Note: the PDK is modified. The flow below ran on ASAP7 with modified .lib files, in which the cells' delays, pin capacitances and power were randomly rescaled. The results are therefore not those of the original ASAP7. The other PDK files (.lef, .gds, wire RC) are unchanged.

==> config.mk <==
export PLATFORM = asap7
export DESIGN_NAME = uart_rx_ext
export DESIGN_NICKNAME = d
export VERILOG_FILES = /design/src/rtl/uart_pkg.sv /design/src/rtl/uart_rx_sync.sv /design/src/rtl/uart_rx_ext.sv
export SDC_FILE = /design/constraint.sdc
export NUM_CORES = 1
export LEC_CHECK = 0
export BUFFER_PORTS_ARGS = -buffer_cell BUFx3_ASAP7_75t_R
export CAP_MARGIN = 30
export CORE_MARGIN = 1.2
export CORE_UTILIZATION = 40
export CORNER = TC
export DETAILED_ROUTE_END_ITERATION = 8
export GPL_TIMING_DRIVEN = 0
export PLACE_DENSITY = 0.7
export SLEW_MARGIN = 20
export SYNTH_ARGS = -nofsm -noshare
export SYNTH_HDL_FRONTEND = slang
export SYNTH_SLANG_ARGS = --single-unit
export TC_NLDM_LIB_FILES = /design/modified/asap7sc7p5t_AO_RVT_TT_nldm_211120.lib /design/modified/asap7sc7p5t_INVBUF_RVT_TT_nldm_220122.lib /design/modified/asap7sc7p5t_OA_RVT_TT_nldm_211120.lib /design/modified/asap7sc7p5t_SIMPLE_RVT_TT_nldm_211120.lib /design/modified/asap7sc7p5t_SEQ_RVT_TT_nldm_220123.lib
export TNS_END_PERCENT = 20
==> constraint.sdc <==
# times in ps, capacitances in fF
create_clock -name clk -period 360 [get_ports clk]
set_clock_uncertainty 10 [all_clocks]
set_input_delay 54 -clock clk [delete_from_list [all_inputs] [get_ports clk]]
set_output_delay 54 -clock clk [all_outputs]
set_load 5 [all_outputs]
==> src/rtl/uart_pkg.sv <==
// Shared types for the UART receiver: parity mode, receiver FSM states and the
// 2-of-3 majority vote used for every bit decision.
package uart_pkg;

  typedef enum logic [1:0] {
    PAR_NONE,
    PAR_EVEN,
    PAR_ODD
  } parity_e;

  typedef enum logic [2:0] {
    ST_IDLE,
    ST_START,
    ST_DATA,
    ST_PARITY,
    ST_STOP,
    ST_BREAK
  } rx_state_e;

  function automatic logic maj3(input logic a, input logic b, input logic c);
    return (a & b) | (a & c) | (b & c);
  endfunction

endpackage

==> src/rtl/uart_rx_sync.sv <==
// Two-flop synchroniser for the asynchronous rxd line plus a falling-edge
// detector on the synchronised value. All flops reset to the idle level (1).
module uart_rx_sync (
  input  logic clk,
  input  logic rst,
  input  logic rxd_i,
  output logic rxd_s_o,
  output logic fall_o
);

  logic meta_q;
  logic sync_q;
  logic prev_q;

  // NOTE: non-blocking assignments make each flop take the pre-edge value of
  // its neighbour; blocking ones would collapse the chain into a single flop.
  always_ff @(posedge clk) begin
    if (rst) begin
      meta_q <= 1'b1;
      sync_q <= 1'b1;
      prev_q <= 1'b1;
    end else begin
      meta_q <= rxd_i;
      sync_q <= meta_q;
      prev_q <= sync_q;
    end
  end

  assign rxd_s_o = sync_q;
  assign fall_o  = prev_q & ~sync_q;

endmodule

==> src/rtl/uart_rx_ext.sv <==
// UART receiver with 3-sample majority voting, optional parity and 1-2 stop bits.
// Define UART_RX_BREAK_EN to report an all-zero frame on rx_break instead of rx_done.
module uart_rx_ext
  import uart_pkg::*;
#(
  parameter int unsigned CLK_HZ    = 200_000_000,
  parameter int unsigned BAUD      = 9600,
  parameter int unsigned DATA_BITS = 8,
  parameter parity_e     PARITY    = PAR_NONE,
  parameter int unsigned STOP_BITS = 1
) (
  input  logic                 clk,
  input  logic                 rst,
  input  logic                 rxd,
  output logic [DATA_BITS-1:0] rx_data,
  output logic                 rx_done,
  output logic                 rx_busy,
  output logic                 rx_frame_err,
  output logic                 rx_parity_err,
  output logic                 rx_break
);

  localparam int unsigned DIV = (BAUD == 0) ? 0 : CLK_HZ / BAUD;
  localparam int unsigned CW  = (DIV < 2) ? 1 : $clog2(DIV);

  localparam logic [CW-1:0] CNT_S0    = CW'(DIV / 2 - 1);
  localparam logic [CW-1:0] CNT_S1    = CW'(DIV / 2);
  localparam logic [CW-1:0] CNT_S2    = CW'(DIV / 2 + 1);
  localparam logic [CW-1:0] CNT_LAST  = CW'(DIV - 1);
  localparam logic [3:0]    BIT_LAST  = 4'(DATA_BITS - 1);
  localparam logic          STOP_LAST = (STOP_BITS == 2);

  if (BAUD == 0 || DIV < 8 || DATA_BITS < 5 || DATA_BITS > 9 ||
      STOP_BITS < 1 || STOP_BITS > 2 || PARITY > PAR_ODD) begin : g_bad_param
    $error("uart_rx_ext: illegal parameter set");
  end

  logic rxd_s;
  logic rxd_fall;

  uart_rx_sync u_sync (
    .clk     (clk),
    .rst     (rst),
    .rxd_i   (rxd),
    .rxd_s_o (rxd_s),
    .fall_o  (rxd_fall)
  );

  rx_state_e            state_q;
  logic [CW-1:0]        cnt_q;
  logic [3:0]           bit_q;
  logic                 stop_q;
  logic [1:0]           smp_q;
  logic [DATA_BITS-1:0] shift_q;
  logic                 ferr_acc_q;
  logic                 perr_acc_q;
  logic                 any_one_q;
  logic [DATA_BITS-1:0] data_q;
  logic                 done_q;
  logic                 busy_q;
  logic                 frame_err_q;
  logic                 parity_err_q;
  logic                 brk_q;

  logic in_bit;
  logic at_s2;
  logic at_last;
  logic bit_val;
  logic brk_hit;

  assign in_bit  = state_q inside {ST_START, ST_DATA, ST_PARITY, ST_STOP};
  assign at_s2   = (cnt_q == CNT_S2);
  assign at_last = (cnt_q == CNT_LAST);
  // Third sample is taken live so the vote is ready in the same cycle.
  assign bit_val = maj3(smp_q[0], smp_q[1], rxd_s);

`ifdef UART_RX_BREAK_EN
  assign brk_hit = ~(any_one_q | bit_val);
`else
  assign brk_hit = 1'b0;
`endif

  always_ff @(posedge clk) begin
    if (rst) begin
      state_q      <= ST_IDLE;
      cnt_q        <= '0;
      bit_q        <= '0;
      stop_q       <= 1'b0;
      smp_q        <= 2'b11;
      shift_q      <= '0;
      ferr_acc_q   <= 1'b0;
      perr_acc_q   <= 1'b0;
      any_one_q    <= 1'b0;
      data_q       <= '0;
      done_q       <= 1'b0;
      busy_q       <= 1'b0;
      frame_err_q  <= 1'b0;
      parity_err_q <= 1'b0;
      brk_q        <= 1'b0;
    end else begin
      done_q <= 1'b0;
      brk_q  <= 1'b0;

      if (in_bit) begin
        if (cnt_q == CNT_S0) smp_q[0] <= rxd_s;
        if (cnt_q == CNT_S1) smp_q[1] <= rxd_s;
        cnt_q <= at_last ? '0 : cnt_q + 1'b1;
      end

      unique case (state_q)
        ST_IDLE: begin
          if (rxd_fall) begin
            state_q    <= ST_START;
            cnt_q      <= CW'(1);
            bit_q      <= '0;
            stop_q     <= 1'b0;
            ferr_acc_q <= 1'b0;
            perr_acc_q <= 1'b0;
            any_one_q  <= 1'b0;
            busy_q     <= 1'b1;
          end
        end

        ST_START: begin
          if (at_s2 && bit_val) begin
            state_q <= ST_IDLE;
            cnt_q   <= '0;
            busy_q  <= 1'b0;
          end else if (at_last) begin
            state_q <= ST_DATA;
          end
        end

        ST_DATA: begin
          if (at_s2) begin
            shift_q   <= {bit_val, shift_q[DATA_BITS-1:1]};
            any_one_q <= any_one_q | bit_val;
          end
          if (at_last) begin
            if (bit_q == BIT_LAST) begin
              state_q <= (PARITY == PAR_NONE) ? ST_STOP : ST_PARITY;
            end else begin
              bit_q <= bit_q + 1'b1;
            end
          end
        end

        ST_PARITY: begin
          if (at_s2) begin
            perr_acc_q <= (^{shift_q, bit_val}) != (PARITY == PAR_ODD);
            any_one_q  <= any_one_q | bit_val;
          end
          if (at_last) state_q <= ST_STOP;
        end

        ST_STOP: begin
          if (at_s2) begin
            ferr_acc_q <= ferr_acc_q | ~bit_val;
            any_one_q  <= any_one_q | bit_val;
            if (stop_q == STOP_LAST) begin
              cnt_q  <= '0;
              busy_q <= 1'b0;
              if (brk_hit) begin
                brk_q   <= 1'b1;
                state_q <= ST_BREAK;
              end else begin
                data_q       <= shift_q;
                frame_err_q  <= ferr_acc_q | ~bit_val;
                parity_err_q <= perr_acc_q;
                done_q       <= 1'b1;
                state_q      <= ST_IDLE;
              end
            end
          end else if (at_last) begin
            stop_q <= 1'b1;
          end
        end

        ST_BREAK: begin
          // Leave only after one full bit time of continuous idle level.
          if (!rxd_s) begin
            cnt_q <= '0;
          end else if (at_last) begin
            cnt_q   <= '0;
            state_q <= ST_IDLE;
          end else begin
            cnt_q <= cnt_q + 1'b1;
          end
        end

        default: begin
          state_q <= ST_IDLE;
          cnt_q   <= '0;
          busy_q  <= 1'b0;
        end
      endcase
    end
  end

  assign rx_data       = data_q;
  assign rx_done       = done_q;
  assign rx_busy       = busy_q;
  assign rx_frame_err  = frame_err_q;
  assign rx_parity_err = parity_err_q;
  assign rx_break      = brk_q;

endmodule

==> asap7_excerpts/config.mk <==
# From asap7/config.mk (excerpt)
# The design's config.mk overrides what is set with ?=.
export DONT_USE_CELLS          = *x1p*_ASAP7* *xp*_ASAP7*
export DONT_USE_CELLS          += SDF* ICG*
export MIN_ROUTING_LAYER       ?= M2
export MIN_CLK_ROUTING_LAYER   ?= M4
export MAX_ROUTING_LAYER       ?= M7
==> asap7_excerpts/tech.lef <==
# From asap7/lef/asap7_tech_1x_201209.lef (excerpt)
LAYER M1
  TYPE ROUTING ;
  DIRECTION VERTICAL ;
  PITCH 0.036 ;
  WIDTH 0.018 ;
END M1
LAYER M2
  TYPE ROUTING ;
  DIRECTION HORIZONTAL ;
  WIDTH 0.018 ;
  PITCH 0.045 0.036 ;
END M2
LAYER M3
  TYPE ROUTING ;
  DIRECTION VERTICAL ;
  PITCH 0.036 ;
  WIDTH 0.018 ;
END M3
LAYER M4
  TYPE ROUTING ;
  DIRECTION HORIZONTAL ;
  PITCH 0.048 ;
  WIDTH 0.024 ;
END M4
LAYER M5
  TYPE ROUTING ;
  DIRECTION VERTICAL ;
  PITCH 0.048 ;
  WIDTH 0.024 ;
END M5
LAYER M6
  TYPE ROUTING ;
  DIRECTION HORIZONTAL ;
  PITCH 0.064 ;
  WIDTH 0.032 ;
END M6
LAYER M7
  TYPE ROUTING ;
  DIRECTION VERTICAL ;
  PITCH 0.064 ;
  WIDTH 0.032 ;
  TYPE ROUTING ;
  DIRECTION VERTICAL ;
END M7
# From asap7/lef/asap7sc7p5t_28_R_1x_220121a.lef (excerpt)
SITE asap7sc7p5t
  CLASS CORE ;
  SIZE 0.054 BY 0.270 ;
END asap7sc7p5t
==> asap7_excerpts/setRC.tcl <==
# From asap7/setRC.tcl (excerpt)
# Resistance in kohm and capacitance in fF, per um of wire. Final timing uses extracted values instead.
set_layer_rc -layer M2 -resistance 4.62311E-02 -capacitance 1.84542E-01
set_layer_rc -layer M3 -resistance 3.63251E-02 -capacitance 1.53955E-01
set_layer_rc -layer M4 -resistance 2.03083E-02 -capacitance 1.89434E-01
set_layer_rc -layer M5 -resistance 1.93005E-02 -capacitance 1.71593E-01
set_layer_rc -layer M6 -resistance 1.18619E-02 -capacitance 1.76146E-01
set_layer_rc -layer M7 -resistance 1.25311E-02 -capacitance 1.47030E-01
set_wire_rc -signal -resistance 3.23151E-02 -capacitance 1.73323E-01
set_wire_rc -clock -resistance 5.13971E-02 -capacitance 1.44549E-01
==> asap7_excerpts/modified/cells.lib <==
/* modified .lib: these are not the original PDK's values */
/* An excerpt, not the whole library; the values are the modified ones that the flow read. Cells:
   for some kinds of gate, the type with the most instances after synthesis of the first run. Some
   cells of the worst setup path after layout of the first run are included. Delay tables are given
   for some arcs of that path, cut to the rows and columns near its slews and loads. Where several
   tables fit an arc's edges, the slowest sets its delay; tables that set no delay on this path are
   left out. The other tables are samples, cut to their first index points. Units and nominal
   conditions, the same in each file, are given once. Everything else is left out. */
/* /design/modified/asap7sc7p5t_AO_RVT_TT_nldm_211120.lib (modified) */
library (asap7sc7p5t_AO_RVT_TT_nldm_211120) {
  delay_model : table_lookup;
  capacitive_load_unit (1,ff);
  leakage_power_unit : "1pW";
  time_unit : "1ps";
  voltage_unit : "1V";
  nom_voltage : 0.7;
  lu_table_template (delay_template_7x7_x1) {
    variable_1 : input_net_transition;
    variable_2 : total_output_net_capacitance;
  }
  power_lut_template (power_template_7x7_x1) {
    variable_1 : input_transition_time;
    variable_2 : total_output_net_capacitance;
  }
  cell (AO21x1_ASAP7_75t_R) {
    area : 0.08748;
    leakage_power () {
      value : 241.453;
    }
    pin (Y) {
      direction : output;
      function : "(A1 * A2) + (B)";
      max_capacitance : 46.08;
      timing () {
        related_pin : "B";
        timing_sense : positive_unate;
        timing_type : combinational;
        when : "(!A1 * A2)";
        cell_rise (delay_template_7x7_x1) {
          index_1 ("10, 20, 40");
          index_2 ("0.72, 1.44");
          values ( \
            "10.8602, 13.0237", \
            "12.9381, 15.1082", \
            "15.8407, 18.0452" \
          );
        }
      }
      internal_power () {
        related_pin : "B";
        when : "(!A1 * !A2)";
        rise_power (power_template_7x7_x1) {
          index_1 ("5, 10, 20");
          index_2 ("0.72, 1.44, 2.88");
          values ( \
            "0.135436, 0.140869, 0.145316", \
            "0.129862, 0.134988, 0.139599", \
            "0.1244, 0.12872, 0.134539" \
          );
        }
      }
    }
    pin (A1) {
      direction : input;
      capacitance : 0.761754;
      rise_capacitance : 0.761754;
      fall_capacitance : 0.750046;
    }
    pin (A2) {
      direction : input;
      capacitance : 0.780927;
      rise_capacitance : 0.780927;
      fall_capacitance : 0.780366;
    }
    pin (B) {
      direction : input;
      capacitance : 0.78191;
      rise_capacitance : 0.773379;
      fall_capacitance : 0.78191;
    }
  }
}
/* /design/modified/asap7sc7p5t_INVBUF_RVT_TT_nldm_220122.lib (modified) */
library (asap7sc7p5t_INVBUF_RVT_TT_nldm_211120) {
  lu_table_template (delay_template_7x7_x1) {
    variable_1 : input_net_transition;
    variable_2 : total_output_net_capacitance;
  }
  cell (BUFx2_ASAP7_75t_R) {
    area : 0.0729;
    leakage_power () {
      value : 211.46;
    }
    pin (Y) {
      direction : output;
      function : "A";
      max_capacitance : 92.16;
      timing () {
        related_pin : "A";
        timing_sense : positive_unate;
        timing_type : combinational;
        cell_rise (delay_template_7x7_x1) {
          index_1 ("20, 40, 80");
          index_2 ("5.76, 11.52");
          values ( \
            "22.7053, 30.9887", \
            "26.7285, 35.0474", \
            "32.1228, 40.4864" \
          );
        }
      }
    }
    pin (A) {
      direction : input;
      capacitance : 0.528936;
      rise_capacitance : 0.528936;
      fall_capacitance : 0.528888;
    }
  }
  cell (INVx1_ASAP7_75t_R) {
    area : 0.04374;
    leakage_power () {
      value : 129.943;
    }
    pin (Y) {
      direction : output;
      function : "!A";
      max_capacitance : 46.08;
      timing () {
        related_pin : "A";
        timing_sense : negative_unate;
        timing_type : combinational;
        cell_rise (delay_template_7x7_x1) {
          index_1 ("5, 10, 20");
          index_2 ("0.72, 1.44");
          values ( \
            "6.97622, 9.93966", \
            "8.78635, 11.7321", \
            "11.7091, 15.4213" \
          );
        }
      }
    }
    pin (A) {
      direction : input;
      capacitance : 0.756312;
      rise_capacitance : 0.756312;
      fall_capacitance : 0.755969;
    }
  }
}
/* /design/modified/asap7sc7p5t_OA_RVT_TT_nldm_211120.lib (modified) */
library (asap7sc7p5t_OA_RVT_TT_nldm_211120) {
  lu_table_template (delay_template_7x7_x1) {
    variable_1 : input_net_transition;
    variable_2 : total_output_net_capacitance;
  }
  power_lut_template (power_template_7x7_x1) {
    variable_1 : input_transition_time;
    variable_2 : total_output_net_capacitance;
  }
  cell (OA211x2_ASAP7_75t_R) {
    area : 0.11664;
    leakage_power () {
      value : 385.024;
    }
    pin (Y) {
      direction : output;
      function : "(A1 * B * C) + (A2 * B * C)";
      max_capacitance : 92.16;
      timing () {
        related_pin : "A1";
        timing_sense : positive_unate;
        timing_type : combinational;
        cell_rise (delay_template_7x7_x1) {
          index_1 ("5, 10, 20");
          index_2 ("1.44, 2.88");
          values ( \
            "30.9985, 35.9318", \
            "32.6588, 37.5983", \
            "36.3058, 41.2274" \
          );
        }
      }
      internal_power () {
        related_pin : "C";
        when : "(!A1 * A2 * B)";
        rise_power (power_template_7x7_x1) {
          index_1 ("5, 10, 20");
          index_2 ("1.44, 2.88");
          values ( \
            "0.310167, 0.320355", \
            "0.306918, 0.317336", \
            "0.304604, 0.314223" \
          );
        }
      }
    }
    pin (A1) {
      direction : input;
      capacitance : 0.483211;
      rise_capacitance : 0.478292;
      fall_capacitance : 0.483211;
    }
    pin (A2) {
      direction : input;
      capacitance : 0.511739;
      rise_capacitance : 0.511484;
      fall_capacitance : 0.511739;
    }
    pin (B) {
      direction : input;
      capacitance : 0.389874;
      rise_capacitance : 0.389874;
      fall_capacitance : 0.383674;
    }
    pin (C) {
      direction : input;
      capacitance : 0.400409;
      rise_capacitance : 0.400409;
      fall_capacitance : 0.391897;
    }
  }
}
/* /design/modified/asap7sc7p5t_SIMPLE_RVT_TT_nldm_211120.lib (modified) */
library (asap7sc7p5t_SIMPLE_RVT_TT_nldm_211120) {
  lu_table_template (delay_template_7x7_x1) {
    variable_1 : input_net_transition;
    variable_2 : total_output_net_capacitance;
  }
  cell (AND3x1_ASAP7_75t_R) {
    area : 0.08748;
    leakage_power () {
      value : 179.353;
    }
    pin (Y) {
      direction : output;
      function : "(A * B * C)";
      max_capacitance : 46.08;
    }
    pin (A) {
      direction : input;
      capacitance : 0.684116;
      rise_capacitance : 0.683358;
      fall_capacitance : 0.684116;
    }
    pin (B) {
      direction : input;
      capacitance : 0.641497;
      rise_capacitance : 0.641497;
      fall_capacitance : 0.627677;
    }
    pin (C) {
      direction : input;
      capacitance : 0.640656;
      rise_capacitance : 0.640656;
      fall_capacitance : 0.625561;
    }
  }
  cell (AND5x1_ASAP7_75t_R) {
    area : 0.11664;
    pin (Y) {
      direction : output;
      function : "(A * B * C * D * E)";
      max_capacitance : 368.64;
      timing () {
        related_pin : "D";
        timing_sense : positive_unate;
        timing_type : combinational;
        cell_rise (delay_template_7x7_x1) {
          index_1 ("20, 40");
          index_2 ("5.76, 11.52, 23.04");
          values ( \
            "59.8906, 82.2547, 125.628", \
            "62.814, 85.1754, 128.56" \
          );
        }
      }
    }
    pin (A) {
      direction : input;
      capacitance : 0.597927;
      rise_capacitance : 0.59571;
      fall_capacitance : 0.597927;
    }
    pin (B) {
      direction : input;
      capacitance : 0.542488;
      rise_capacitance : 0.542488;
      fall_capacitance : 0.530097;
    }
    pin (C) {
      direction : input;
      capacitance : 0.541411;
      rise_capacitance : 0.541411;
      fall_capacitance : 0.527668;
    }
    pin (D) {
      direction : input;
      capacitance : 0.543081;
      rise_capacitance : 0.543081;
      fall_capacitance : 0.52811;
    }
    pin (E) {
      direction : input;
      capacitance : 0.585828;
      rise_capacitance : 0.585828;
      fall_capacitance : 0.569693;
    }
  }
  cell (MAJx2_ASAP7_75t_R) {
    area : 0.13122;
    leakage_power () {
      value : 381.484;
    }
    pin (Y) {
      direction : output;
      function : "(A * B) + (A * C) + (B * C)";
      max_capacitance : 92.16;
      timing () {
        related_pin : "A";
        timing_sense : positive_unate;
        timing_type : combinational;
        cell_rise (delay_template_7x7_x1) {
          index_1 ("5, 10, 20");
          index_2 ("1.44, 2.88");
          values ( \
            "15.9187, 18.7435", \
            "17.0024, 19.8215", \
            "19.3785, 22.1866" \
          );
        }
      }
    }
    pin (A) {
      direction : input;
      capacitance : 0.806784;
      rise_capacitance : 0.806293;
      fall_capacitance : 0.806784;
    }
    pin (B) {
      direction : input;
      capacitance : 1.52241;
      rise_capacitance : 1.51034;
      fall_capacitance : 1.52241;
    }
    pin (C) {
      direction : input;
      capacitance : 1.29466;
      rise_capacitance : 1.29466;
      fall_capacitance : 1.29354;
    }
  }
  cell (NAND2x1_ASAP7_75t_R) {
    area : 0.08748;
    leakage_power () {
      value : 201.63;
    }
    pin (Y) {
      direction : output;
      function : "(!A) + (!B)";
      max_capacitance : 46.08;
      timing () {
        related_pin : "A";
        timing_sense : negative_unate;
        timing_type : combinational;
        cell_rise (delay_template_7x7_x1) {
          index_1 ("5, 10");
          index_2 ("0.72, 1.44, 2.88");
          values ( \
            "10.6884, 13.7415, 19.6965", \
            "12.4553, 15.6086, 21.5437" \
          );
        }
      }
    }
    pin (A) {
      direction : input;
      capacitance : 1.11891;
      rise_capacitance : 1.11891;
      fall_capacitance : 1.07799;
    }
    pin (B) {
      direction : input;
      capacitance : 1.11907;
      rise_capacitance : 1.11739;
      fall_capacitance : 1.11907;
    }
  }
  cell (NOR2x1_ASAP7_75t_R) {
    area : 0.08748;
    leakage_power () {
      value : 108.323;
    }
    pin (Y) {
      direction : output;
      function : "(!A * !B)";
      max_capacitance : 46.08;
      timing () {
        related_pin : "A";
        timing_sense : negative_unate;
        timing_type : combinational;
        cell_rise (delay_template_7x7_x1) {
          index_1 ("5, 10, 20");
          index_2 ("0.72, 1.44, 2.88");
          values ( \
            "9.59102, 12.4904, 18.2021", \
            "11.1448, 14.0671, 19.8085", \
            "13.6119, 16.8636, 22.6358" \
          );
        }
      }
    }
    pin (A) {
      direction : input;
      capacitance : 1.31178;
      rise_capacitance : 1.2625;
      fall_capacitance : 1.31178;
    }
    pin (B) {
      direction : input;
      capacitance : 1.33251;
      rise_capacitance : 1.33251;
      fall_capacitance : 1.32927;
    }
  }
  cell (OR3x1_ASAP7_75t_R) {
    area : 0.08748;
    leakage_power () {
      value : 159.046;
    }
    pin (Y) {
      direction : output;
      function : "(A) + (B) + (C)";
      max_capacitance : 46.08;
      timing () {
        related_pin : "A";
        timing_sense : positive_unate;
        timing_type : combinational;
        cell_rise (delay_template_7x7_x1) {
          index_1 ("5, 10, 20");
          index_2 ("0.72, 1.44, 2.88");
          values ( \
            "13.5708, 16.6923, 22.6243", \
            "15.28, 18.3956, 24.337", \
            "18.2125, 21.3356, 27.2836" \
          );
        }
      }
    }
    pin (A) {
      direction : input;
      capacitance : 0.561934;
      rise_capacitance : 0.561934;
      fall_capacitance : 0.559941;
    }
    pin (B) {
      direction : input;
      capacitance : 0.525409;
      rise_capacitance : 0.514656;
      fall_capacitance : 0.525409;
    }
    pin (C) {
      direction : input;
      capacitance : 0.525681;
      rise_capacitance : 0.513924;
      fall_capacitance : 0.525681;
    }
  }
  cell (TIELOx1_ASAP7_75t_R) {
    area : 0.04374;
    leakage_power () {
      value : 4.3542;
    }
    pin (L) {
      direction : output;
      function : "0";
    }
  }
  cell (XNOR2x2_ASAP7_75t_R) {
    area : 0.16038;
    leakage_power () {
      value : 643.381;
    }
    pin (Y) {
      direction : output;
      function : "(A * B) + (!A * !B)";
      max_capacitance : 92.16;
      timing () {
        related_pin : "A";
        timing_sense : positive_unate;
        timing_type : combinational;
        when : "B";
        cell_rise (delay_template_7x7_x1) {
          index_1 ("5, 10");
          index_2 ("1.44, 2.88");
          values ( \
            "18.769, 21.9366", \
            "19.7586, 22.9258" \
          );
        }
      }
    }
    pin (A) {
      direction : input;
      capacitance : 1.16719;
      rise_capacitance : 1.16207;
      fall_capacitance : 1.16719;
    }
    pin (B) {
      direction : input;
      capacitance : 1.12842;
      rise_capacitance : 1.12842;
      fall_capacitance : 1.00292;
    }
  }
}
/* /design/modified/asap7sc7p5t_SEQ_RVT_TT_nldm_220123.lib (modified) */
library (asap7sc7p5t_SEQ_RVT_TT_nldm_220123) {
  lu_table_template (delay_template_7x7) {
    variable_1 : input_net_transition;
    variable_2 : total_output_net_capacitance;
  }
  power_lut_template (passive_power_template_7x1) {
    variable_1 : input_transition_time;
  }
  cell (DFFHQNx1_ASAP7_75t_R) {
    area : 0.2916;
    leakage_power () {
      value : 438.798;
    }
    pin (QN) {
      direction : output;
      function : "IQN";
      max_capacitance : 46.08;
      timing () {
        related_pin : "CLK";
        timing_sense : non_unate;
        timing_type : rising_edge;
        cell_rise (delay_template_7x7) {
          index_1 ("40, 80, 160");
          index_2 ("2.88, 5.76");
          values ( \
            "58.1791, 69.2203", \
            "64.3484, 75.3932", \
            "72.7499, 83.8001" \
          );
        }
      }
    }
    pin (CLK) {
      direction : input;
      capacitance : 0.617157;
      rise_capacitance : 0.616807;
      fall_capacitance : 0.617157;
      internal_power () {
        when : "(!D * !QN)";
        fall_power (passive_power_template_7x1) {
          index_1 ("5, 10");
          values ( \
            "0.619744, 0.616037" \
          );
        }
      }
    }
    pin (D) {
      direction : input;
      capacitance : 0.726469;
      rise_capacitance : 0.726469;
      fall_capacitance : 0.722418;
    }
    ff (IQN,IQNN) {
      clocked_on : "CLK";
      next_state : "!D";
    }
  }
}
# results with the modified .lib
Cells and area after synthesis of the first run, for the excerpt's cell types
Instances and area
  DFFHQNx1: count 50, area 14.580 um^2
  INVx1: count 45, area 1.968 um^2
  AO21x1: count 27, area 2.362 um^2
  OA211x2: count 23, area 2.683 um^2
  NAND2x1: count 21, area 1.837 um^2
  BUFx2: count 19, area 1.385 um^2
  OR3x1: count 16, area 1.400 um^2
  NOR2x1: count 15, area 1.312 um^2
  XNOR2x2: count 12, area 1.925 um^2
  AND3x1: count 12, area 1.050 um^2
  AND5x1: count 3, area 0.350 um^2
  MAJx2: count 1, area 0.131 um^2
  TIELOx1: count 1, area 0.044 um^2
  other types (22): count 92, area 11.300 um^2
  all cells: count 337, area 42.326 um^2

Cell delays on the worst setup path of the routed design of the first run
With extracted wires. A load is pins plus wire; the timer also models wire resistance, so a delay can differ from the table's value at that load.
Launch
  path type: register -> register
  clock arrival at the launching flip-flop: 45.2 ps
Arc by arc
  DFFHQNx1: arc CLK -> QN, edges rise -> rise, input wire delay 0.0 ps, slew at the input 42.3 ps, load 5.05 fF, arc delay 66.7 ps, output arrival 111.9 ps
  AND2x2: arc A -> Y, edges rise -> rise, input wire delay 0.4 ps, slew at the input 47.3 ps, load 1.53 fF, arc delay 26.8 ps, output arrival 139.0 ps
  AND3x1: arc C -> Y, edges rise -> rise, input wire delay 0.2 ps, slew at the input 12.3 ps, load 3.20 fF, arc delay 34.3 ps, output arrival 173.5 ps
  AND4x1: arc A -> Y, edges rise -> rise, input wire delay 0.3 ps, slew at the input 33.3 ps, load 5.29 fF, arc delay 51.8 ps, output arrival 225.6 ps
  BUFx2: arc A -> Y, edges rise -> rise, input wire delay 1.0 ps, slew at the input 52.7 ps, load 10.22 fF, arc delay 34.5 ps, output arrival 261.1 ps
  AO21x1: arc A1 -> Y, edges rise -> rise, input wire delay 0.5 ps, slew at the input 36.7 ps, load 4.33 fF, arc delay 26.4 ps, output arrival 288.1 ps
  AND5x1: arc D -> Y, edges rise -> rise, input wire delay 0.2 ps, slew at the input 30.4 ps, load 0.87 fF, arc delay 42.4 ps, output arrival 330.7 ps
  AO21x1: arc B -> Y, edges rise -> rise, input wire delay 0.1 ps, slew at the input 16.9 ps, load 0.79 fF, arc delay 12.5 ps, output arrival 343.2 ps
End of the path
  arrival: 343.3 ps
  required time: 385.9 ps
  path slack: 42.6 ps

# results with the modified .lib
==> key figures, run 1 <==
Timing
  • Setup violators final: 0
  • Post-route setup slack: 42.6 ps
  • Worst-Margin Slew: a little over 70 ps
  • Setup TNS: 0 ps
  • Tmin final: approximately 320 ps
  • Crit share post-route: around nine tenths
  • RSZ-0062 raised after global routing: no
  • Final Max Tran Viols: 0
  • F_max: 3150 MHz
  • Final Hold Vio Count: 0
  • Max_slew headroom: about 77%

Setup path
  • Worst Path Arrival: 343 ps
  • Critical path class: reg2reg
  • CP dominant cell by count: AO21x1
  • Critical path peak fanout: 10
  • Critical Path Max Stage Delay: 67 ps
  • Slowest-stage cell, CP: DFFHQNx1
  • Worst EP required: 386 ps
  • CP cell instances: AND2x2 -> AND3x1 -> AND4x1 -> BUFx2 -> AO21x1 -> AND5x1 -> AO21x1
  • Crit. End Element: register
  • Kind of start point of the critical path: register

Power and ir drop
  • IR drop worst, VDD: 5440 uV
  • Pwr Density: 8100 nW/um^2
  • P_leak: 88.8 nW

Placement
  • Dpl ws: 51.6 ps
  • HPWL after DPL: roughly 570 um
  • GPL Wtd Cong: 0.579
  • Cells after DPL: ~420
  • Port buffer count: 13

Clock tree
  • H-tree lvl count: 2
  • Hold_buf cts: 0
  • CTS tree: built
  • Root buffer selected by CTS: BUFx2
  • Worst-skew pair later-pin latency: 47 ps
  • Worst-path clk slew: 42 ps
  • Clock Path Buffers: 2
  • Clk sink count: 50
  • Post-CTS sizing: 0
  • Post-CTS Setup Repair Bufs: 0
  • TritonCTS Buffers: 5

Routing
  • Drt total wl: 774 um
  • DRC viols: 0
  • First-pass DRT Iterations: 3
  • Drt wl/cell: ~1.8 um
  • Vias per inst: roughly 7
  • DR iter-0 viols: 67
  • Vias: roughly 3000
  • Post-route ant nets: 0

Floorplanning
  • I/O Pins: 16
  • Starting Density: between 40% and 50%
  • Die Span Y: 12.7 um
  • Core Area: about 100 sq um
  • FP Rows: 37
  • DIE AREA: 161 sq um
  • Die width: 12.7 um

Synth
  • Cell area after synthesis: 42.3 sq um
  • Synth area leader: DFFHQNx1
  • Top FF cell, synth: DFFHQNx1
  • Ys async rst share: 0%
  • Leading post-synthesis cells by cell area: DFFHQNx1 (34%), OA211x2 (6.3%), AO21x1 (5.6%), INVx1 (4.7%), XNOR2x2 (4.5%)
  • Syn. warnings: 1
  • Post-synth top area share: 34.4%
  • Synthesized area per cell: around 0.13 sq um
  • Post-synth cell types: 35
  • Register area share after synthesis: 34.4%
  • #FFs+latches synth: 50
  • Post-Synthesis Cells: approximately 340
  • Syn nets: 340

Flow run
  • MaxCap Viol Count: 0

GRT
  • First-pass GRT wire length: between 1 and 1.5 mm
  • Largest net degree at the start of global routing: 18
  • GRT overflow: 0
  • Vias in the first global route: 2796
  • GRT Util Overall: 5.92%

Cells and area
  • Synth-to-Final Area Change: 10.7%
  • Diode count: 0
  • Fin nets: 360
  • Share of post-route cells with drive strength above 1: 31.6%
  • Post-route non-filler standard cell count: 432

Min path
  • Worst Hold Class: in2reg

Run status
  • Status: finished clean
==> sequential cells by signal, indices dropped and copies added, names as in the netlist, 2 cells and up <==
signal,flops
rx_data,8
smp_q,2
cnt_q,15
bit_q,4
state_q,3
shift_q,8
==> path summary, 6_finish.rpt <==
check | startpoint | to | slack, ps | cells after the start
worst max-delay path | cnt_q[9]$_SDFF_PP0_ | state_q[2]$_SDFFE_PP0P_ | 43 | 7
worst min-delay path | rxd | u_sync.meta_q$_SDFF_PP1_ | 12 | 2
worst max register to register | cnt_q[9]$_SDFF_PP0_ | state_q[2]$_SDFFE_PP0P_ | 43 | 7
worst min register to register | u_sync.meta_q$_SDFF_PP1_ | u_sync.rxd_s_o$_SDFF_PP1_ | 29 | 1
==> cell type report <==
class                           instances  area, sq um
Multi-Input combinational cell        218         23.9
Fill cell                             497         55.1
Inverter                               45         1.97
Clock inverter                          2        0.437
Timing Repair Buffer                   13         1.14
Buffer                                 23         1.85
Tie cell                                1       0.0437
Sequential cell                        50         14.6
Tap cell                               74         2.16
Clock buffer                            6        0.802
==> per-stage QoR <==
| step | total power [mW] | instance area (sq um) | hold WS, ps | utilization (%) |
|---|---|---|---|---|
| after floorplan | 0.225 | 42.3 | 30.5 | - |
| after global placement | 0.230 | 45.6 | 31.2 | 44.7 |
| after detailed placement | 0.230 | 45.6 | 31.0 | 44.7 |
| after CTS | 0.381 | 46.9 | 11.3 | 46.0 |
| after global routing | 0.388 | 46.9 | 9.09 | 46.0 |
| final | 0.380 | 46.9 | 12.1 | 46.0 |
==> Yosys cell counts (3+ instances only) <==
cell and n:
AO32x1 3, AND4x1 7, AND2x2 8, AOI221x1 3
AND5x1 3, AO21x1 27, BUFx2 19, AOI211x1 8
OAI21x1 4, NAND3x1 3, OA211x2 23, OR5x1 4
AND3x1 12, NAND2x1 21, XNOR2x2 12, DFFHQNx1 50
OR3x1 16, NOR2x1 15, AO22x1 3, OR2x2 8
OA21x2 11, OR4x1 9, INVx1 45, AOI21x1 8
==> placed cells by master, fill, tap and decap left out, drive strengths merged <==
master / synthesis / routed
AND5: 3 / 3
AO22: 3 / 3
XNOR2: 12 / 12
NAND3: 3 / 3
AOI221: 3 / 3
AO221: 1 / 1
DFFHQN: 50 / 50
OA211: 23 / 23
NOR2: 15 / 15
AOI21: 8 / 8
INV: 45 / 46
NOR3: 2 / 2
AND2: 8 / 8
AO31: 2 / 2
TIELO: 1 / 1
OR5: 4 / 4
CKINVDC: 0 / 1
OA221: 1 / 1
OR3: 16 / 16
OA22: 1 / 1
OA21: 11 / 11
NAND2: 21 / 21
OAI21: 4 / 4
OR2: 8 / 8
AND4: 8 / 8
BUF: 23 / 42
AOI211: 8 / 8
MAJ: 1 / 1
AND3: 12 / 12
AO21: 27 / 27
OR4: 9 / 9
AO33: 1 / 1
AO32: 3 / 3
==> layer usage <==
metal  routed length (um)  GRT usage [%]  vias to the layer above
M7                      0              0                        -
M6                      0              0                        0
M5                     16           1.53                        0
M4                     52           1.37                       17
M3                    373           11.5                      123
M2                    331           14.4                     1684
M1                      -              -                     1221
==> worst max-delay path, delay by kind of cell (launching register included) <==
| family | cells | cell delay, ps |
|---|---|---|
| compound gates | 2 | 39 |
| buf+inv | 1 | 35 |
| flops | 1 | 67 |
| simple gates | 4 | 155 |
==> cell families (layout without fill, tap and decap cells) <==
logic type / Yosys count / after routing / synth area share [%]
flip-flops: 50 / 50 / 34.4
AND/OR/NAND/NOR: 109 / 109 / 24.5
other: 1 / 1 / 0.103
XOR/XNOR: 12 / 12 / 4.55
buffers and inverters: 68 / 89 / 9.03
adder cells (fa/ha/maj): 1 / 1 / 0.310
AO/OA/AOI/OAI: 96 / 96 / 27.1
==> report_power, final <==
| part | switching, mW | leakage [nW] | internal (mW) |
|---|---|---|---|
| clock | 0.0719 | 2.35 | 0.0854 |
| sequential | 0.000925 | 20.9 | 0.178 |
| combinational | 0.0237 | 65.6 | 0.0195 |
| total | 0.0965 | 88.8 | 0.283 |
No activity file was read; power rests on OpenSTA's default activity.
==> inputs of run 2 (changes only) <==
Settings changed: CTS_BUF_LIST from default to BUFx2_ASAP7_75t_R.
# results with the modified .lib
==> run 2 against run 1 <==
First-iteration DRC count fell by 7.5%. Fmax hardly changed. Combinational power about the same. Setup slack better by 0.16 ps. Sequential share of layout area is 0.24 points higher. Non-clock buffer count is the same. Register-to-register slack is essentially flat. Critical path type unchanged. Clock power is 32% lower. Sequential power about the same. Utilization down 0.36 points. Power decreased by 14%. Largest cell class unchanged. Critical path depth unchanged.
==> key figures, run 2 (synthesis gave the netlist of run 1 again) <==
Run status
  • Status: finished clean

Routing
  • First-pass DRT Iterations: 4 (+1)
  • Drt total wl: 769 um (-0.65%)
  • Drt wl/cell: 1.78 um (-0.65%)
  • DR iter-0 viols: 62 (-7.5%)
  • Vias: 3071 (+0.85%)
  • Vias per inst: 7.11 (+0.85%)
  • DRC viols: 0 (unchanged)
  • Post-route ant nets: 0 (unchanged)

Power and ir drop
  • Total power: 328 uW (-14%)
  • IR drop worst, VDD: 3080 uV (-43%)
  • P_leak: 87.9 nW (-1.0%)
  • Pwr Density: 7050 nW/um^2 (-13%)

Timing
  • Max_slew headroom: 77.7% (+0.30 points)
  • Setup violators final: 0 (unchanged)
  • Final Max Tran Viols: 0 (unchanged)
  • Crit share post-route: 88.1% (about the same)
  • F_max: 3150 MHz (about the same)
  • RSZ-0062 raised after global routing: no
  • Setup TNS: 0 ps (unchanged)
  • Final Hold Vio Count: 0 (unchanged)
  • Tmin final: 317 ps (-0.162 ps)
  • Worst-Margin Slew: 71.2 ps (-0.957 ps)

GRT
  • GRT Util Overall: 5.91% (-0.013 points)
  • Largest net degree at the start of global routing: 18 (unchanged)
  • Vias in the first global route: 2795 (-0.036%)
  • M3 Use GR: 11.5% (-0.019 points)
  • First-pass GRT wire length: 1.29 mm (-0.15%)
  • GRT overflow: 0 (unchanged)
  • GR Util M2: 14.4% (-0.044 points)
  • Most used routing layer: M2
  • GR Util M4: 1.37% (unchanged)

Floorplanning
  • Core Area: 102 sq um (unchanged)
  • DIE AREA: 161 sq um (unchanged)
  • Die width: 12.7 um (unchanged)
  • FP Rows: 37 (unchanged)
  • I/O Pins: 16 (unchanged)
  • Die Span Y: 12.7 um (unchanged)
  • Starting Density: 41.5% (unchanged)

Setup path
  • R2r endpoint: state_q[2]$_SDFFE_PP0P_
  • Reg2Reg Depth: 7 (unchanged)
  • Critical path peak fanout: 10 (unchanged)
  • Worst Path Arrival: 343 ps (about the same)
  • Kind of start point of the critical path: register
  • Critical path class: reg2reg
  • R2R Setup Slk: 43 ps (about the same)
  • Worst EP required: 386 ps (about the same)
  • R2R Path Start: cnt_q[9]$_SDFF_PP0_
  • Crit. End Element: register

Clock tree
  • Worst-skew pair later-pin latency: 47 ps (about the same)
  • H-tree lvl count: 2 (unchanged)
  • Clk sink count: 50 (unchanged)
  • Post-CTS Setup Repair Bufs: 0 (unchanged)
  • TritonCTS Buffers: 5 (unchanged)
  • Post-CTS sizing: 0 (unchanged)
  • Clock Path Buffers: 2 (unchanged)
  • Hold_buf cts: 0 (unchanged)
  • Worst-path clk slew: 42 ps (about the same)
  • Root buffer selected by CTS: BUFx2
  • CTS tree: built

Min path
  • Worst Hold Class: in2reg
  • Worst Hold Depth: 2 (unchanged)
  • Hold_sp: rxd
  • Hold EP: u_sync.meta_q$_SDFF_PP1_

Placement
  • HPWL after DPL: 571 um (unchanged)
  • Port buffer count: 13 (unchanged)
  • Placed inst area: 45.6 sq um (unchanged)
  • GPL Wtd Cong: 0.579 (unchanged)
  • Cells after DPL: 424 (unchanged)

Cells and area
  • Most frequent cells in the layout: DFFHQNx1 (50), INVx1 (45), AO21x1 (27)
  • Diode count: 0 (unchanged)
  • Reg with most FFs: cnt_q
  • Post-route cell area: 46.5 sq um (-0.78%)
  • Max reg flops: 15 (unchanged)
  • Post-route non-filler standard cell count: 432 (unchanged)
  • Fin nets: 360 (unchanged)
  • Commonest non-fill, non-tap cell in the layout: DFFHQNx1
  • Share of post-route cells with drive strength above 1: 31.6% (unchanged)
  • Synth-to-Final Area Change: 9.85%

Flow run
  • MaxCap Viol Count: 0 (unchanged)
-- run 2: cell count changes in the layout (fill, tap and decap cells not counted), sizes merged --
cell  delta
BUF      -1
INV      +1
-- run 2: worst max path at each step --
stage                        startpoint                       to  slack [ps]  depth (start not counted)
CTS                 cnt_q[9]$_SDFF_PP0_  state_q[2]$_SDFFE_PP0P_          46                          7
floorplan           cnt_q[1]$_SDFF_PP0_     cnt_q[14]$_SDFF_PP0_          68                          8
global placement    cnt_q[9]$_SDFF_PP0_  state_q[2]$_SDFFE_PP0P_          53                          7
detailed placement  cnt_q[9]$_SDFF_PP0_  state_q[2]$_SDFFE_PP0P_          52                          7
global route        cnt_q[9]$_SDFF_PP0_  state_q[1]$_SDFFE_PP0P_          37                          7
finish              cnt_q[9]$_SDFF_PP0_  state_q[2]$_SDFFE_PP0P_          43                          7
-- run 2: critical path: stages (launching register included) --
cell and delay, ps:
DFFHQNx1 67, AND2x2 27, AND3x1 34, AND4x1 51, BUFx2 34, AO21x1 26
AND5x1 42, AO21x1 13
-- run 2: metal layers --
layer	wire length (um)	up-vias
M5	17	2
M7	0	-
M4	57	19
M3	367	152
M6	0	0
M1	-	1221
M2	326	1677
-- run 2: area by class of cell --
cell class,instances,area [sq um]
clock buffers,5,0.365
fillers,499,55.5
clock inverters,3,0.510
repair buffers,13,1.14
inverters,45,1.97
tie cells,1,0.0437
well taps,74,2.16
plain buffers,23,1.85
multi-input cells,218,23.9
flip-flops and latches,50,14.6
-- run 2: where the power goes --
part / internal (mW) / switching [mW] / total [mW] / leakage, nW
logic: 0.0195 / 0.0237 / 0.0433 / 65.6
clock network: 0.0346 / 0.0712 / 0.106 / 1.43
registers: 0.178 / 0.000921 / 0.179 / 20.9
total: 0.232 / 0.0958 / 0.328 / 87.9
-- run 2: metrics by stage --
step / hold WS (ps) / worst slack (ps) / util, %
floorplan: 30.5 / 68.0 / -
global placement: 31.2 / 52.9 / 44.7
detailed placement: 31.0 / 51.6 / 44.7
CTS: 11.3 / 45.9 / 45.6
global route: 9.09 / 36.5 / 45.6
finish: 12.5 / 42.7 / 45.6
==> inputs of run 3 (changes only) <==
Settings changed: ABC_AREA from default to 1, SYNTH_HIERARCHICAL from default to 1, SYNTH_MINIMUM_KEEP_SIZE from default to 0.
# results with the modified .lib
==> run 3 against run 2 <==
Via count down 1.1%. Flip-flop and latch count unchanged. Worst hold slack worse by 5.5 ps. Largest cell class unchanged. Sequential share of layout area down 3.1 points. Critical path depth up 3. Clock power about the same. Design area up 11%. First-iteration DRC count down 32%. Largest power group unchanged. Routed wire length up 0.13%. Register-to-register slack better by 11 ps. Die area up 9.3%. Sequential power up 4%.
==> key figures, run 3 <==
Routing
  • Vias: 3038 (-1.1%)
  • DR iter-0 viols: 42 (-32%)
  • Drt wl/cell: 1.59 um (-10%)
  • First-pass DRT Iterations: 2 (-2)
  • DRC viols: 0 (unchanged)
  • Drt total wl: 770 um (+0.13%)
  • Vias per inst: 6.29 (-12%)
  • Post-route ant nets: 0 (unchanged)

Cells and area
  • Post-route non-filler standard cell count: 483 (+12%)
  • Max reg flops: 15 (unchanged)
  • Reg with most FFs: cnt_q
  • Final Util: 45.3% (-0.27 points)
  • Synth-to-Final Area Change: 9.24%
  • Fin nets: 407 (+13%)
  • Commonest non-fill, non-tap cell in the layout: DFFHQNx1
  • Most frequent cells in the layout: DFFHQNx1 (50), AOI21x1 (48), INVx1 (41)
  • Diode count: 0 (unchanged)
  • Share of post-route cells with drive strength above 1: 33.8% (+2.3 points)

Timing
  • Setup TNS: 0 ps (unchanged)
  • F_max: 3260 MHz (+3.6%)
  • Final Hold Vio Count: 0 (unchanged)
  • Tmin final: 306 ps (-11.0 ps)
  • Crit share post-route: 85.1% (-3.0 points)
  • Setup violators final: 0 (unchanged)
  • Worst-Margin Slew: 58.8 ps (-12.4 ps)
  • Post-route setup slack: 53.7 ps (+11.0 ps)
  • Final Max Tran Viols: 0 (unchanged)
  • Max_slew headroom: 81.6% (+3.9 points)
  • RSZ-0062 raised after global routing: no

Floorplanning
  • Die width: 13.3 um (+4.5%)
  • Core Area: 114 sq um (+12%)
  • DIE AREA: 176 sq um (+9.3%)
  • FP Rows: 39 (+5.4%)
  • Starting Density: 41.5% (about the same)
  • Die Span Y: 13.3 um (+4.5%)
  • I/O Pins: 16 (unchanged)

Setup path
  • R2R Path Start: cnt_q[8]$_SDFF_PP0_
  • R2R Setup Slk: 54 ps (+11 ps)
  • R2r endpoint: cnt_q[4]$_SDFF_PP0_
  • Worst EP required: 384 ps (-2 ps)
  • Critical path peak fanout: 10 (unchanged)
  • Worst setup path startpoint: cnt_q[8]$_SDFF_PP0_
  • Kind of start point of the critical path: register
  • Worst Path Arrival: 330 ps (-13 ps)
  • Reg2Reg Depth: 10 (+3)
  • Critical path class: reg2reg
  • Crit. End Element: register

Synth
  • Post-synthesis compound-gate area fraction: 27.8% (+0.70 points)
  • Synth area leader: DFFHQNx1
  • Most frequent cells after synthesis: DFFHQNx1 (50), AOI21x1 (48), INVx1 (41)
  • Register area share after synthesis: 30.9% (-3.6 points)
  • Syn nets: 386 (+14%)
  • Xor/xnor share of the synthesized area: 5.44% (+0.89 points)
  • Syn. warnings: 33 (+32)
  • Synthesized area per cell: 0.123 sq um (-1.9%)
  • Adder-Cell Fraction of Synth Area: 0.278% (-0.032 points)
  • Largest family of logic cells by synthesized area: compound AO/OA/AOI/OAI gates
  • Leading post-synthesis cells by cell area: DFFHQNx1 (31%), AOI21x1 (12%), AO21x1 (7.2%), NAND2x1 (5.6%), XOR2x2 (4.8%)
  • Ys async rst share: 0% (unchanged)
  • #FFs+latches synth: 50 (unchanged)
  • Post-synthesis simple-gate area fraction: 25.3% (+0.84 points)
  • Post-synth top area share: 30.9% (-3.6 points)
  • Top FF cell, synth: DFFHQNx1
  • Post-Synthesis Cells: 383 (+14%)
  • Most frequent cell after synthesis: DFFHQNx1
  • Cell area after synthesis: 47.2 sq um (+12%)
  • Post-synth cell types: 35 (unchanged)

GRT
  • Vias in the first global route: 2828 (+1.2%)
  • Largest net degree at the start of global routing: 18 (unchanged)
  • GRT Util Overall: 5.49% (-0.42 points)
  • GRT overflow: 0 (unchanged)
  • First-pass GRT wire length: 1.29 mm (+0.23%)

Clock tree
  • CTS tree: built
  • Worst-skew pair later-pin latency: 47 ps (about the same)
  • Worst-path clk slew: 44 ps (+2 ps)
  • Post-CTS sizing: 0 (unchanged)
  • Post-CTS Setup Repair Bufs: 0 (unchanged)
  • Hold_buf cts: 0 (unchanged)
  • Clk sink count: 50 (unchanged)
  • H-tree lvl count: 2 (unchanged)
  • Root buffer selected by CTS: BUFx2
  • TritonCTS Buffers: 5 (unchanged)
  • Clock Path Buffers: 2 (unchanged)

Run status
  • Status: finished clean

Placement
  • GPL Wtd Cong: 0.549 (-5.0%)
  • HPWL after DPL: 594 um (+4.1%)
  • Cells after DPL: 475 (+12%)
  • Port buffer count: 14 (+1)
  • Dpl ws: 63.3 ps (+11.7 ps)

Power and ir drop
  • Pwr Density: 7000 nW/um^2 (-0.80%)
  • Total power: 361 uW (+10%)
  • IR drop worst, VDD: 3490 uV (+13%)
  • P_leak: 98.8 nW (+12%)

Min path
  • Worst Hold Class: in2reg
  • Worst Hold Depth: 3 (+1)
  • Hold_sp: rst
  • Hold EP: u_sync/prev_q$_SDFF_PP1_

Flow run
  • MaxCap Viol Count: 0 (unchanged)
## run 3: layout make-up
cell class,count,area (sq um)
fill,584,62.2
multi-input combinational,254,27.8
sequential,50,14.6
inverter,53,2.57
tap,78,2.27
buffer,25,2.25
timing repair buffer,14,1.22
clock inverter,3,0.496
clock buffer,5,0.365
tie,1,0.0437
## run 3: worst max path at each step
stage | end | slack, ps | cells past startpoint
global placement | cnt_q[1]$_SDFF_PP0_ | 63 | 10
global route | cnt_q[1]$_SDFF_PP0_ | 46 | 10
finish | cnt_q[4]$_SDFF_PP0_ | 54 | 10
floorplan | cnt_q[1]$_SDFF_PP0_ | 83 | 10
CTS | cnt_q[1]$_SDFF_PP0_ | 58 | 10
detailed placement | cnt_q[13]$_SDFF_PP0_ | 63 | 10
## run 3: stage by stage
stage               hold WS [ps]  instance area [sq um]
finish                      6.98                   51.6
global route                5.85                   51.6
CTS                         6.71                   51.6
detailed placement          31.3                   50.7
global placement            31.6                   50.7
floorplan                   30.4                   47.2
## run 3: where the power goes
part / leakage (nW) / internal [mW] / switching [mW] / total, mW
logic: 76.5 / 0.0310 / 0.0366 / 0.0677
clock network: 1.41 / 0.0346 / 0.0722 / 0.107
registers: 20.9 / 0.181 / 0.00517 / 0.186
total: 98.8 / 0.247 / 0.114 / 0.361
## run 3: kinds of logic after synthesis
group | Yosys count
other cells | 1
flops | 50
simple gates | 120
compound gates | 117
xor+xnor | 16
fa+ha+maj | 1
buf+inv | 78
## run 3: routing by layer
| metal | up-vias | wire (um) | track usage (%) |
|---|---|---|---|
| M3 | 98 | 385 | 11.3 |
| M2 | 1641 | 337 | 12.9 |
| M1 | 1284 | - | - |
| M4 | 15 | 37 | 1.36 |
| M6 | 0 | 0 | 0 |
| M5 | 0 | 9 | 0.917 |
| M7 | - | 0 | 0 |
## run 3: critical path, stage by stage (launching register included)
cell and delay, ps:
DFFHQNx1 71, INVx4 21, NOR2x2 15, NAND2x2 18, NOR2x2 21, AND2x4 30, AOI21x1 25, NOR2x2 26
BUFx6f 21, AO21x1 18, AOI21x1 9
